[config.mk]
export PLATFORM = ihp-sg13g2
export DESIGN_NAME = exe_unit_pipe
export DESIGN_NICKNAME = d
export VERILOG_FILES = /design/src/rtl/exe_unit_pipe.sv
export SDC_FILE = /design/constraint.sdc
export NUM_CORES = 1
export LEC_CHECK = 0
export ABC_CLOCK_PERIOD_IN_PS = 3000
export BUFFER_PORTS_ARGS = -buffer_cell sg13g2_buf_2
export CAP_MARGIN = 10
export CELL_PAD_IN_SITES_DETAIL_PLACEMENT = 0
export CELL_PAD_IN_SITES_GLOBAL_PLACEMENT = 1
export CORE_MARGIN = 30
export CORE_UTILIZATION = 40
export CTS_CLUSTER_DIAMETER = 30
export DETAILED_ROUTE_END_ITERATION = 7
export HOLD_SLACK_MARGIN = 0.02
export PLACE_DENSITY_LB_ADDON = 0.1
export SLEW_MARGIN = 5
export SYNTH_ARGS = -nofsm -noshare
export SYNTH_HDL_FRONTEND = slang
export SYNTH_SLANG_ARGS = --single-unit
export TNS_END_PERCENT = 100
[constraint.sdc]
create_clock -name i_clk -period 3 [get_ports i_clk]
set_clock_uncertainty 0.15 [all_clocks]
set_input_delay 0.15 -clock i_clk [delete_from_list [all_inputs] [get_ports i_clk]]
set_output_delay 0.15 -clock i_clk [all_outputs]
set_load 0.1 [all_outputs]
[src/rtl/exe_unit_pipe.sv]
// ---------------------------------------------------------------------------
// exe_unit_pipe -- two-stage sign-magnitude execution unit
//
// Operands are BITS wide in sign-magnitude form (MSB = sign, BITS-1 magnitude
// bits). Stage 1 captures operands and opcode on a valid/ready handshake.
// Stage 2 holds the computed result until the downstream consumer takes it.
// With no stall the latency is 2 cycles and the throughput is 1 op/cycle.
//
// Opcodes: 00 SUB (A-B), 01 CMP (signed max), 10 SHL (A << |B|),
//          11 BIT (toggle bit B of A).
// Status:  [0] OVF, [1] ERR, [2] EVEN (even popcount of o_out),
//          [3] SINGLE (exactly one set bit in o_out).
//
// Ports:
//   i_clk        in   1     rising-edge clock
//   i_rst        in   1     asynchronous active-high reset
//   in_a, in_b   in   BITS  operands
//   i_op         in   2     opcode
//   i_valid      in   1     operands/opcode valid
//   o_ready      out  1     unit accepts operands this cycle
//   o_out        out  BITS  result
//   o_status     out  4     result flags
//   o_valid      out  1     o_out/o_status valid
//   i_ready      in   1     downstream accepts result
//   i_sticky_clr in   1     (EXE_UNIT_STICKY_EN only) clear sticky flags
//   o_sticky     out  4     (EXE_UNIT_STICKY_EN only) OR of delivered status
//
// Build option: define EXE_UNIT_STICKY_EN to add the sticky status register.
// ---------------------------------------------------------------------------
module exe_unit_pipe #(
    parameter int BITS = 8
) (
    input  logic            i_clk,
    input  logic            i_rst,
    input  logic [BITS-1:0] in_a,
    input  logic [BITS-1:0] in_b,
    input  logic [1:0]      i_op,
    input  logic            i_valid,
    output logic            o_ready,
    output logic [BITS-1:0] o_out,
    output logic [3:0]      o_status,
    output logic            o_valid,
`ifdef EXE_UNIT_STICKY_EN
    input  logic            i_sticky_clr,
    output logic [3:0]      o_sticky,
`endif
    input  logic            i_ready
);

    localparam int MAGW = BITS - 1;
    localparam logic [BITS-1:0] ONE    = {{(BITS-1){1'b0}}, 1'b1};
    localparam logic [BITS-1:0] BITS_U = BITS[BITS-1:0];

    typedef enum logic [1:0] {
        OP_SUB = 2'b00,
        OP_CMP = 2'b01,
        OP_SHL = 2'b10,
        OP_BIT = 2'b11
    } op_e;

    // Stage 1: captured operands
    logic            s1_valid_q, s1_valid_d;
    logic [BITS-1:0] s1_a_q, s1_a_d;
    logic [BITS-1:0] s1_b_q, s1_b_d;
    op_e             s1_op_q, s1_op_d;

    // Stage 2: registered result
    logic            out_valid_q, out_valid_d;
    logic [BITS-1:0] out_q, out_d;
    logic [3:0]      status_q, status_d;

    logic accept;
    logic advance;

    // Stage 2 can take a new result when it is empty or being drained now.
    assign advance = ~out_valid_q | i_ready;
    assign o_ready = ~s1_valid_q | advance;
    assign accept  = i_valid & o_ready;

    // ---------------- datapath between S1 and S2 ----------------
    logic                   a_sgn, b_sgn;
    logic [MAGW-1:0]        a_mag, b_mag;
    logic signed [BITS:0]   a_val, b_val, diff;
    logic [BITS:0]          diff_abs;
    logic [MAGW-1:0]        shl_mag;
    logic [BITS-1:0]        res_val;
    logic [3:0]             res_status;
    logic                   ovf, err, even, single;

    always_comb begin
        // NOTE: every variable gets a default before any branch, so no path
        // leaves one unassigned and no latch is inferred.
        ovf     = 1'b0;
        err     = 1'b0;
        res_val = '0;

        a_sgn = s1_a_q[BITS-1];
        b_sgn = s1_b_q[BITS-1];
        a_mag = s1_a_q[MAGW-1:0];
        b_mag = s1_b_q[MAGW-1:0];

        // One extra bit of headroom so A-B cannot overflow the signed range.
        a_val    = a_sgn ? -$signed({2'b00, a_mag}) : $signed({2'b00, a_mag});
        b_val    = b_sgn ? -$signed({2'b00, b_mag}) : $signed({2'b00, b_mag});
        diff     = a_val - b_val;
        diff_abs = diff[BITS] ? $unsigned(-diff) : $unsigned(diff);

        shl_mag = a_mag << b_mag;

        unique case (s1_op_q)
            OP_SUB: begin
                // Magnitude wraps mod 2^(BITS-1); the sign of the true
                // difference is kept, so -128 on 8 bits becomes 0x80.
                res_val = {diff[BITS], diff_abs[MAGW-1:0]};
                ovf     = |diff_abs[BITS:MAGW];
            end
            OP_CMP: begin
                res_val = (a_val >= b_val) ? s1_a_q : s1_b_q;
                // A zero winner is always reported as +0.
                if (res_val[MAGW-1:0] == '0) begin
                    res_val = '0;
                end
            end
            OP_SHL: begin
                if (b_sgn) begin
                    err = 1'b1;
                end else begin
                    res_val = {a_sgn, shl_mag};
                    // Shifting back recovers A only if no set bit fell off.
                    ovf     = (shl_mag >> b_mag) != a_mag;
                end
            end
            OP_BIT: begin
                if (s1_b_q >= BITS_U) begin
                    err = 1'b1;
                end else begin
                    res_val = s1_a_q ^ (ONE << s1_b_q);
                end
            end
        endcase

        if (err) begin
            res_val = '0;
            ovf     = 1'b0;
        end

        even   = ~^res_val;
        single = (res_val != '0) && ((res_val & (res_val - ONE)) == '0);

        res_status = err ? 4'b0010 : {single, even, 1'b0, ovf};
    end

    // ---------------- next-state logic ----------------
    always_comb begin
        s1_valid_d  = s1_valid_q;
        s1_a_d      = s1_a_q;
        s1_b_d      = s1_b_q;
        s1_op_d     = s1_op_q;
        out_valid_d = out_valid_q;
        out_d       = out_q;
        status_d    = status_q;

        if (accept) begin
            s1_valid_d = 1'b1;
            s1_a_d     = in_a;
            s1_b_d     = in_b;
            s1_op_d    = op_e'(i_op);
        end else if (advance) begin
            s1_valid_d = 1'b0;
        end

        // Result data only changes when a new operation moves in, so an
        // empty stage 2 still shows the last delivered value.
        if (advance) begin
            out_valid_d = s1_valid_q;
            if (s1_valid_q) begin
                out_d    = res_val;
                status_d = res_status;
            end
        end
    end

    // NOTE: sequential state uses non-blocking assignments so every register
    // samples values from before the edge, independent of statement order.
    always_ff @(posedge i_clk or posedge i_rst) begin
        if (i_rst) begin
            // NOTE: operand registers are reset along with the valid flags so
            // the datapath never evaluates X after reset.
            s1_valid_q  <= 1'b0;
            s1_a_q      <= '0;
            s1_b_q      <= '0;
            s1_op_q     <= OP_SUB;
            out_valid_q <= 1'b0;
            out_q       <= '0;
            status_q    <= '0;
        end else begin
            s1_valid_q  <= s1_valid_d;
            s1_a_q      <= s1_a_d;
            s1_b_q      <= s1_b_d;
            s1_op_q     <= s1_op_d;
            out_valid_q <= out_valid_d;
            out_q       <= out_d;
            status_q    <= status_d;
        end
    end

    assign o_valid  = out_valid_q;
    assign o_out    = out_q;
    assign o_status = status_q;

`ifdef EXE_UNIT_STICKY_EN
    logic [3:0] sticky_q, sticky_d;

    // Clear has priority over a flag arriving in the same cycle.
    always_comb begin
        sticky_d = sticky_q;
        if (i_sticky_clr) begin
            sticky_d = '0;
        end else if (out_valid_q & i_ready) begin
            sticky_d = sticky_q | status_q;
        end
    end

    always_ff @(posedge i_clk or posedge i_rst) begin
        if (i_rst) begin
            sticky_q <= '0;
        end else begin
            sticky_q <= sticky_d;
        end
    end

    assign o_sticky = sticky_q;
`else
    // Default build: no sticky status register.
`endif

endmodule

==> results of run 1 <==
per-layer routing:
layer,share of wire,vias up,global-route usage
Metal2,0.53,1625,0.1406
Metal5,0,-,0
Metal3,0.45,97,0.09416
Metal1,-,1783,-
Metal4,0.025,0,0
worst min path at each step:
| stage | to | depth (start not counted) |
|---|---|---|
| after floorplan | s1_valid_q$_DFFE_PP0P_ | 1 |
| after global placement | o_out[4]$_DFFE_PP0P_ | 2 |
| after detailed placement | o_out[0]$_DFFE_PP0P_ | 2 |
| after CTS | o_out[0]$_DFFE_PP0P_ | 2 |
| after global routing | o_status[0]$_DFFE_PP0P_ | 2 |
| final | o_status[3]$_DFFE_PP0P_ | 2 |
per-stage QoR:
step	cell area, um^2	total power [uW]	utilization	TNS (ps)
floorplan	6055	1831	-	0
global placement	6320	2074	0.4268	0
detailed placement	6320	2077	0.4268	0
CTS	6809	2321	0.4599	0
global route	6940	2523	0.4688	-43.92
finish	6940	2357	0.4688	0
cell type report:
cell class | instances | area share
timing repair buffer | 122 | 0.1681
inverter | 12 | 0.009412
multi-input combinational | 362 | 0.5778
clock buffer | 9 | 0.01882
sequential | 32 | 0.2259
state kept, by name, indices dropped and copies added, names as in the netlist:
| signal | flops |
|---|---|
| s1_b_q | 8 |
| o_out | 8 |
| s1_op_q | 2 |
| s1_valid_q | 1 |
| o_status | 4 |
| s1_a_q | 8 |
| o_valid | 1 |
cells by family after synthesis:
logic type,share of synthesized area
buffers and inverters,0.08271
AO/OA/AOI/OAI,0.1684
multiplexers,0.1112
flip-flops,0.2589
AND/OR/NAND/NOR,0.2973
XOR/XNOR,0.08151
Yosys cell counts:
| cell | number |
|---|---|
| o21ai_1 | 39 |
| nand2_1 | 38 |
| mux2_1 | 35 |
| dfrbpq_1 | 32 |
| buf_1 | 31 |
| nor2_1 | 28 |
| xnor2_1 | 26 |
| a21oi_1 | 23 |
| nand2b_1 | 20 |
| nand3_1 | 20 |
| nor2b_1 | 20 |
| a221oi_1 | 19 |
| inv_1 | 12 |
| nor4_1 | 11 |
| or2_1 | 10 |
| and2_1 | 9 |
| nor3_1 | 9 |
| a21o_1 | 8 |
| buf_2 | 8 |
| nand3b_1 | 8 |
| or3_1 | 8 |
| xor2_1 | 8 |
| a22oi_1 | 6 |
| or4_1 | 6 |
| buf_8 | 4 |
| nand4_1 | 4 |
| buf_4 | 3 |
| and3_1 | 2 |
| a21oi_2 | 1 |
| mux4_1 | 1 |
| nand2_2 | 1 |
| nor2_2 | 1 |
| nor4_2 | 1 |
where the power goes:
group	total [uW]	switching (uW)	internal, uW
logic	1390	827	559
clock network	219	109	110
registers	752	54.0	698
total	2360	990	1370
worst register-to-register path, delay by kind of cell, from the launching register on:
kind            cells  stage delay [ps]
compound gates      4              400
buf+inv             4              580
simple gates        9             1330
flops               1              270
what timing repair did:
action / in CTS / in global routing
setup buffers: 0 / 13
gates resized for setup: 0 / 4
setup endpoints to repair: 0 / 2
hold buffers: 22 / 0
hold endpoints to repair: 22 / 0
==> impl_metrics.yaml, run 1 <==
global_routing:
  grt_antenna_before_repair: 0
  grt_pass1_vias: 3407
  grt_pass1_wl_um: 22160
  grtUsageTotal: 0.05745
  grt_max_degree: 9
  grt-ovfl-total: 0
route:
  final_antenna_net_count: 0
  metal4_length_um: 360
  drc: 0
  drt_iter0_drc: 167
  drt_wl_total_um: 14410
  vias: 3505
  drt_pass1_iterations: 4
  wl_metal3_um: 6457
  wl_per_cell_um: 26.83
  metal2_length_um: 7588
  viasPerCell: 6.527
timing:
  period_share: 0.9557
  drv_slew: 0
  tightestPinTransition_ps: 320.0
  clock.fmax_ghz: 0.3488
  fin_hold_ws_ps: 131.6
  final.setup.worst_slack_ps: 133.0
  setup_violations: 0
  hold_viol_final: 0
  period_minus_slack_ps: 2867
  slew_headroom: 0.8724
  drv_fanout: 0
yosys:
  synthesis.area_um2: 6055
  synth_cells: 452
  ys_types: 33
  syn_area_per_cell_um2: 13.40
  yosysWarningCount: 1
  yosys_register_bits: 32
  ys_top_cells_by_area: "dfrbpq_1, mux2_1, xnor2_1"
  synth_top_area_frac: 0.2589
  synth_nets: 474
  synth_area_leader_cell: "dfrbpq_1"
  ys_seq_area_frac: 0.2589
worst_setup_path:
  critPathTopFamily: "simple AND/OR/NAND/NOR gates"
  startpoint_type: "flip-flop"
  path_depth: 17
  crit_fanout: 7
  endpoint_kind: "flip-flop"
  reg2reg_depth: 17
  path_buf_inv: 4
  critical_path_class: "flip-flop to flip-flop"
  crit_path_start: "s1_b_q[0]$_DFFE_PP0P_"
  critPathRequiredTime_ps: 2950
  regToRegStartpoint: "s1_b_q[0]$_DFFE_PP0P_"
  endpoint: "o_status[3]$_DFFE_PP0P_"
  cp_slowest_stage_delay_ps: 310
  rrSetupSlack_ps: 130
  cp.arrival_ps: 2820
  crit_chain: "buf_2 > nor2_1 > a221oi_1 > buf_2 > nor2b_1 > buf_1 > a221oi_1 > buf_2 > nor4_1 > or4_1 > or2_1 > a221oi_1 > or4_1 > nor2_1 > nand3b_1 > and3_1 > o21ai_1"
  rr_endpoint: "o_status[3]$_DFFE_PP0P_"
  slowest_stage: "or4_1"
layout:
  ff_latch_area_um2: 1568
  final_cells: 537
  layout_common_cells: "buf_1, buf_2, o21ai_1"
  syn2layout_area_growth_pct: 14.62
  multi_input_area_um2: 4010
  drive_gt1_frac: 0.1136
  layout_commonest_cell: "buf_1"
  n_antenna_cell: 0
  final.fill_count: 953
  layout.nets: 561
floorplanning:
  io_pins: 36
  dieArea_um2: 33500
  fp.coreArea_um2: 14810
  taps: 0
  die_x_um: 183.0
  num_rows: 32
  start_util: 0.4089
  die_h_um: 183.0
worst_hold_path:
  hp-class: "flip-flop to flip-flop"
  holdCritStartpoint: "o_status[3]$_DFFE_PP0P_"
pwr:
  irDropWorstVdd_uv: 7554
  p_per_area_nw_per_um2: 339.7
  power.leakage_uw: 0.5154
clock_network:
  h-tree-depth: 3
  ctsRootBufferMaster: "buf_4"
  cts_tree: "built"
  clock_latency_ps: 230
  ctsLongestPathBuffers: 2
  clock_sinks: 32
  cts_buffers: 9
  clk_pin_slew_ps: 50
outcome:
  status: "finished, final reports clean"
run:
  max_cap_viol_count: 0
place:
  port_buffers: 35
  hpwl_um: 11350
  gp_congestion: 0.4765
  dp_cells: 493
  pre_cts_ws_ps: 68.34
Power figures use the tool's default switching activity.
==> run 2: changes to the inputs <==
==> constraint.sdc (replaced) <==
create_clock -name i_clk -period 3 [get_ports i_clk]
set_clock_uncertainty 0.15 [all_clocks]
set_input_delay 0.6 -clock i_clk [delete_from_list [all_inputs] [get_ports i_clk]]
set_output_delay 0.6 -clock i_clk [all_outputs]
set_load 0.1 [all_outputs]
==> run 2 against run 1 <==
Worst hold slack hardly changed. Sequential cell count stayed put. Via count is 4.7% lower. Fmax is 2.1% higher. Global-route usage hardly changed. Power is 1.6% lower. Wire length is 0.40% higher. First-iteration DRC count is 2.4% higher. Largest power group unchanged.
==> impl_metrics.yaml, run 2 (synthesis gave the netlist of run 1 again) <==
outcome:
  status: "finished, final reports clean"
worst_setup_path:
  critPathRequiredTime_ps: 2940
  slowest_stage: "or4_1"
  startpoint_type: "flip-flop"
  endpoint_kind: "flip-flop"
  cp.arrival_ps: 2750
  crit_fanout: 8
  crit_chain: "buf_1 > nor2b_1 > a221oi_1 > buf_2 > nor2b_1 > buf_1 > a221oi_1 > buf_2 > nor4_1 > or4_1 > o21ai_1 > a221oi_1 > or4_1 > xnor2_1 > nand3b_1 > and3_1 > o21ai_1"
  cp_common_cell: "a221oi_1"
  cp_slowest_stage_delay_ps: 300
  critical_path_class: "flip-flop to flip-flop"
timing:
  period_share: 0.9360
  hold_viol_final: 0
  tightestPinTransition_ps: 343.2
  drv_slew: 0
  slew_headroom: 0.8631
  period_minus_slack_ps: 2808
  setup_violations: 0
  drv_fanout: 0
  clock.fmax_ghz: 0.3561
floorplanning:
  die_h_um: 183.0
  start_util: 0.4089
  num_rows: 32
  dieArea_um2: 33500
  taps: 0
  fp.coreArea_um2: 14810
  io_pins: 36
  die_x_um: 183.0
clock_network:
  clock_latency_ps: 230
  cts_tree: "built"
  h-tree-depth: 3
  ctsRootBufferMaster: "buf_4"
  clk_pin_slew_ps: 40
  clock_sinks: 32
  ctsLongestPathBuffers: 2
  cts_buffers: 9
pwr:
  power.leakage_uw: 0.5312
  p_per_area_nw_per_um2: 353.2
  power_uw: 2319
  irDropWorstVdd_uv: 6749
global_routing:
  grt-ovfl-total: 0
  grtUsageTotal: 0.05736
  grt_pass1_vias: 3295
  grt_antenna_before_repair: 0
  grt_pass1_wl_um: 21970
  grt_max_degree: 9
place:
  port_buffers: 35
  gp_congestion: 0.4780
  dp_cells: 494
  hpwl_um: 11530
route:
  wl_per_cell_um: 28.14
  drt_iter0_drc: 171
  vias: 3341
  drt_pass1_iterations: 4
  final_antenna_net_count: 0
  drt_wl_total_um: 14460
  drc: 0
  viasPerCell: 6.500
layout:
  final_cells: 514
  n_antenna_cell: 0
  drive_gt1_frac: 0.1128
  layout.nets: 538
  syn2layout_area_growth_pct: 8.421
  layout_commonest_cell: "buf_1"
  layout_common_cells: "buf_1, buf_2, o21ai_1"
run:
  max_cap_viol_count: 0
worst_hold_path:
  hp-class: "flip-flop to flip-flop"
[run 2: cell types whose count changed in the layout (fill, tap and decap cells not counted), sizes merged]
cell,delta
buf,-1
dlygate4sd3,-22
[run 2: worst paths after layout]
check | start | to | slack [ps] | cells past startpoint
hold / removal | o_out[0]$_DFFE_PP0P_ | o_out[0]$_DFFE_PP0P_ | 130 | 2
min in group asynchronous | i_rst | s1_valid_q$_DFFE_PP0P_ | 470 | 2
hold reg to reg | o_out[0]$_DFFE_PP0P_ | o_out[0]$_DFFE_PP0P_ | 130 | 2
max in group asynchronous | i_rst | s1_a_q[3]$_DFFE_PP0P_ | 1660 | 4
setup reg to reg | s1_b_q[3]$_DFFE_PP0P_ | o_status[3]$_DFFE_PP0P_ | 190 | 17
setup / recovery | s1_b_q[3]$_DFFE_PP0P_ | o_status[3]$_DFFE_PP0P_ | 190 | 17
[run 2: final cells by class]
class | instances | area [um^2]
sequential | 32 | 1568
fill | 981 | 8241
clock buffer | 9 | 130.6
timing repair buffer | 99 | 796.5
inverter | 12 | 65.32
multi-input combinational | 362 | 4004
[run 2: through the flow]
stage	cell area (um^2)	utilization	TNS (ps)	hold WS [ps]	setup slack [ps]
CTS	6463	0.4365	0	135.9	15.55
finish	6565	0.4434	0	132.0	192.0
global route	6565	0.4434	-15.32	154.2	-15.32
floorplan	6055	-	0	123.5	444.0
global placement	6325	0.4272	0	120.1	66.78
detailed placement	6325	0.4272	0	124.9	8.097
[run 2: timing repair]
item / in CTS / in global routing
hold buffers: 0 / 0
gates resized for setup: 1 / 2
pin swaps: 0 / 9
endpoints found under the setup margin: 1 / 2
setup buffers: 0 / 11
[run 2: critical path: cells and delay by family (launching register included)]
kind / cells / cell delay (ps)
xor gates and xnor gates: 1 / 120
and+or+nand+nor: 7 / 1060
buffers and inverters: 4 / 600
DFF: 1 / 210
AOI/OAI and AO/OA: 5 / 520
[run 2: power breakdown]
part           internal [uW]  switching [uW]
Clock                    110             113
Combinational            533             811
Sequential               698            54.0
[run 2: per-layer routing]
layer   GRT usage  up-vias  wire (um)
Metal1          -     1737          -
Metal2     0.1429     1516       7416
Metal3    0.09200       86       6492
Metal4          0        2        550
Metal5          0        -          4
==> run 3: changes to the inputs <==
--- a/config.mk
+++ b/config.mk
@@ -10,6 +10,7 @@
 export CAP_MARGIN = 10
 export CELL_PAD_IN_SITES_DETAIL_PLACEMENT = 0
 export CELL_PAD_IN_SITES_GLOBAL_PLACEMENT = 1
+export CORE_ASPECT_RATIO = 2
 export CORE_MARGIN = 30
 export CORE_UTILIZATION = 40
 export CTS_CLUSTER_DIAMETER = 30
==> run 3 against run 2 <==
Count of clock-buffer cells in the layout unchanged. Sequential share of layout area shrank 0.32 points. Sequential cell count stayed put. Non-clock buffer count decreased by 1. Power grew 6.2%. Critical path type unchanged. Largest power group unchanged. Highest routed layer unchanged.
==> impl_metrics.yaml, run 3 (synthesis gave the netlist of run 1 again) <==
route:
  drt_iter0_drc: 278
  wl_per_cell_um: 28.84
  vias: 3464
  drc: 0
  final_antenna_net_count: 0
  viasPerCell: 6.752
  drt_pass1_iterations: 4
  drt_wl_total_um: 14790
outcome:
  status: "finished, final reports clean"
worst_hold_path:
  hp-class: "flip-flop to flip-flop"
  min_path_cells: 2
timing:
  setup_violations: 0
  drv_slew: 0
  drv_fanout: 0
  tightestPinTransition_ps: 311.5
  period_minus_slack_ps: 2800
  period_share: 0.9333
  slew_headroom: 0.8757
  clock.fmax_ghz: 0.3571
  hold_viol_final: 0
floorplanning:
  dieArea_um2: 34400
  die_h_um: 234.0
  die_x_um: 147.0
  io_pins: 36
  num_rows: 45
  taps: 0
  start_util: 0.4120
  fp.coreArea_um2: 14700
layout:
  drive_gt1_frac: 0.1150
  layout.nets: 537
  n_antenna_cell: 0
  syn2layout_area_growth_pct: 9.889
  final_util: 0.4527
  layout_commonest_cell: "buf_1"
  layout_common_cells: "buf_1, buf_2, o21ai_1"
  final.fill_count: 941
pwr:
  power_frac_clock: 0.140
  p_per_area_nw_per_um2: 370.1
  power_switching_uw: 1006
  irDropWorstVdd_uv: 4723
  seqPwrFrac: 0.306
  power.leakage_uw: 0.5277
  combPwrFrac: 0.554
  internal_power_uw: 1455
  p_sw_frac: 0.4087
  power_uw: 2462
worst_setup_path:
  startpoint_type: "flip-flop"
  cp.arrival_ps: 2690
  reg2reg_depth: 15
  endpoint_kind: "flip-flop"
  critPathRequiredTime_ps: 2890
  crit_fanout: 7
  critical_path_class: "flip-flop to flip-flop"
  rrSetupSlack_ps: 200
clock_network:
  clk_pin_slew_ps: 30
  cts_buffers: 9
  ctsLongestPathBuffers: 2
  cts_tree: "built"
  ctsRootBufferMaster: "buf_8"
  clock_sinks: 32
  h-tree-depth: 3
  clock_latency_ps: 170
global_routing:
  grt_max_degree: 9
  grt_pass1_vias: 3265
  grt_pass1_wl_um: 22860
  grtUsageTotal: 0.05985
  grt-ovfl-total: 0
  grt_antenna_before_repair: 0
place:
  port_buffers: 35
  hpwl_um: 12410
  gp_congestion: 0.5028
run:
  max_cap_viol_count: 0
## run 3: cell types whose count changed in the layout (fill, tap and decap cells not counted), sizes merged
cell  delta
buf      -1
## run 3: repair_timing
item | CTS | global route
hold buffers | 0 | 0
gates resized for setup | 0 | 5
setup endpoints to repair | 0 | 2
setup buffers | 0 | 6
## run 3: worst max-delay path: stages (launching register included)
cell	delay, ps
dfrbpq_1	220
nor4_2	270
buf_1	170
a21oi_1	100
a221oi_1	220
buf_1	180
or3_1	110
a221oi_1	70
or4_1	260
or2_1	140
a221oi_1	230
or4_1	180
xnor2_1	80
nand3b_1	110
and3_1	90
o21ai_1	80
## run 3: metrics by stage
step | instance area, um^2 | hold WS (ps) | setup slack (ps) | std cells | TNS (ps)
2_1_floorplan | 6055 | 123.5 | 444.0 | 452 | 0
3_3_place_gp | 6354 | 121.5 | 58.51 | 498 | 0
3_5_place_dp | 6354 | 126.2 | 21.65 | 498 | 0
4_1_cts | 6566 | 132.9 | 8.520 | 507 | 0
5_1_grt | 6653 | 148.9 | -50.35 | 513 | -89.98
6_report | 6653 | 127.8 | 200.0 | 513 | 0
## run 3: path summary, 6_finish.rpt
kind / from / end
max: s1_b_q[0]$_DFFE_PP0P_ / o_status[3]$_DFFE_PP0P_
min: o_out[1]$_DFFE_PP0P_ / o_out[1]$_DFFE_PP0P_
max reg2reg: s1_b_q[0]$_DFFE_PP0P_ / o_status[3]$_DFFE_PP0P_
min reg2reg: o_out[1]$_DFFE_PP0P_ / o_out[1]$_DFFE_PP0P_
max in group asynchronous: i_rst / o_out[7]$_DFFE_PP0P_
min in group asynchronous: i_rst / o_status[0]$_DFFE_PP0P_
## run 3: per-layer routing
layer,part of all wire,global-route usage,vias up,routed length (um)
Metal3,0.37,0.07768,148,5471
Metal1,-,-,1740,-
Metal4,0.066,0.0003939,4,977
Metal5,0.00081,0,-,12
Metal2,0.56,0.1723,1572,8332
## run 3: area by class of cell
type / instances / area (um^2) / area share
inverter: 12 / 65.32 / 0.009817
multi-input combinational: 362 / 4021 / 0.6043
timing repair buffer: 98 / 787.5 / 0.1184
clock buffer: 9 / 212.3 / 0.03191
sequential: 32 / 1568 / 0.2356
## run 3: power by group through the flow
stage	Combinational (uW)	Sequential, uW	Clock, uW
6_report	1360	754	345
5_1_grt	1480	769	375
4_1_cts	1340	758	354
3_5_place_dp	1330	762	0
3_3_place_gp	1320	760	0
2_1_floorplan	904	927	0
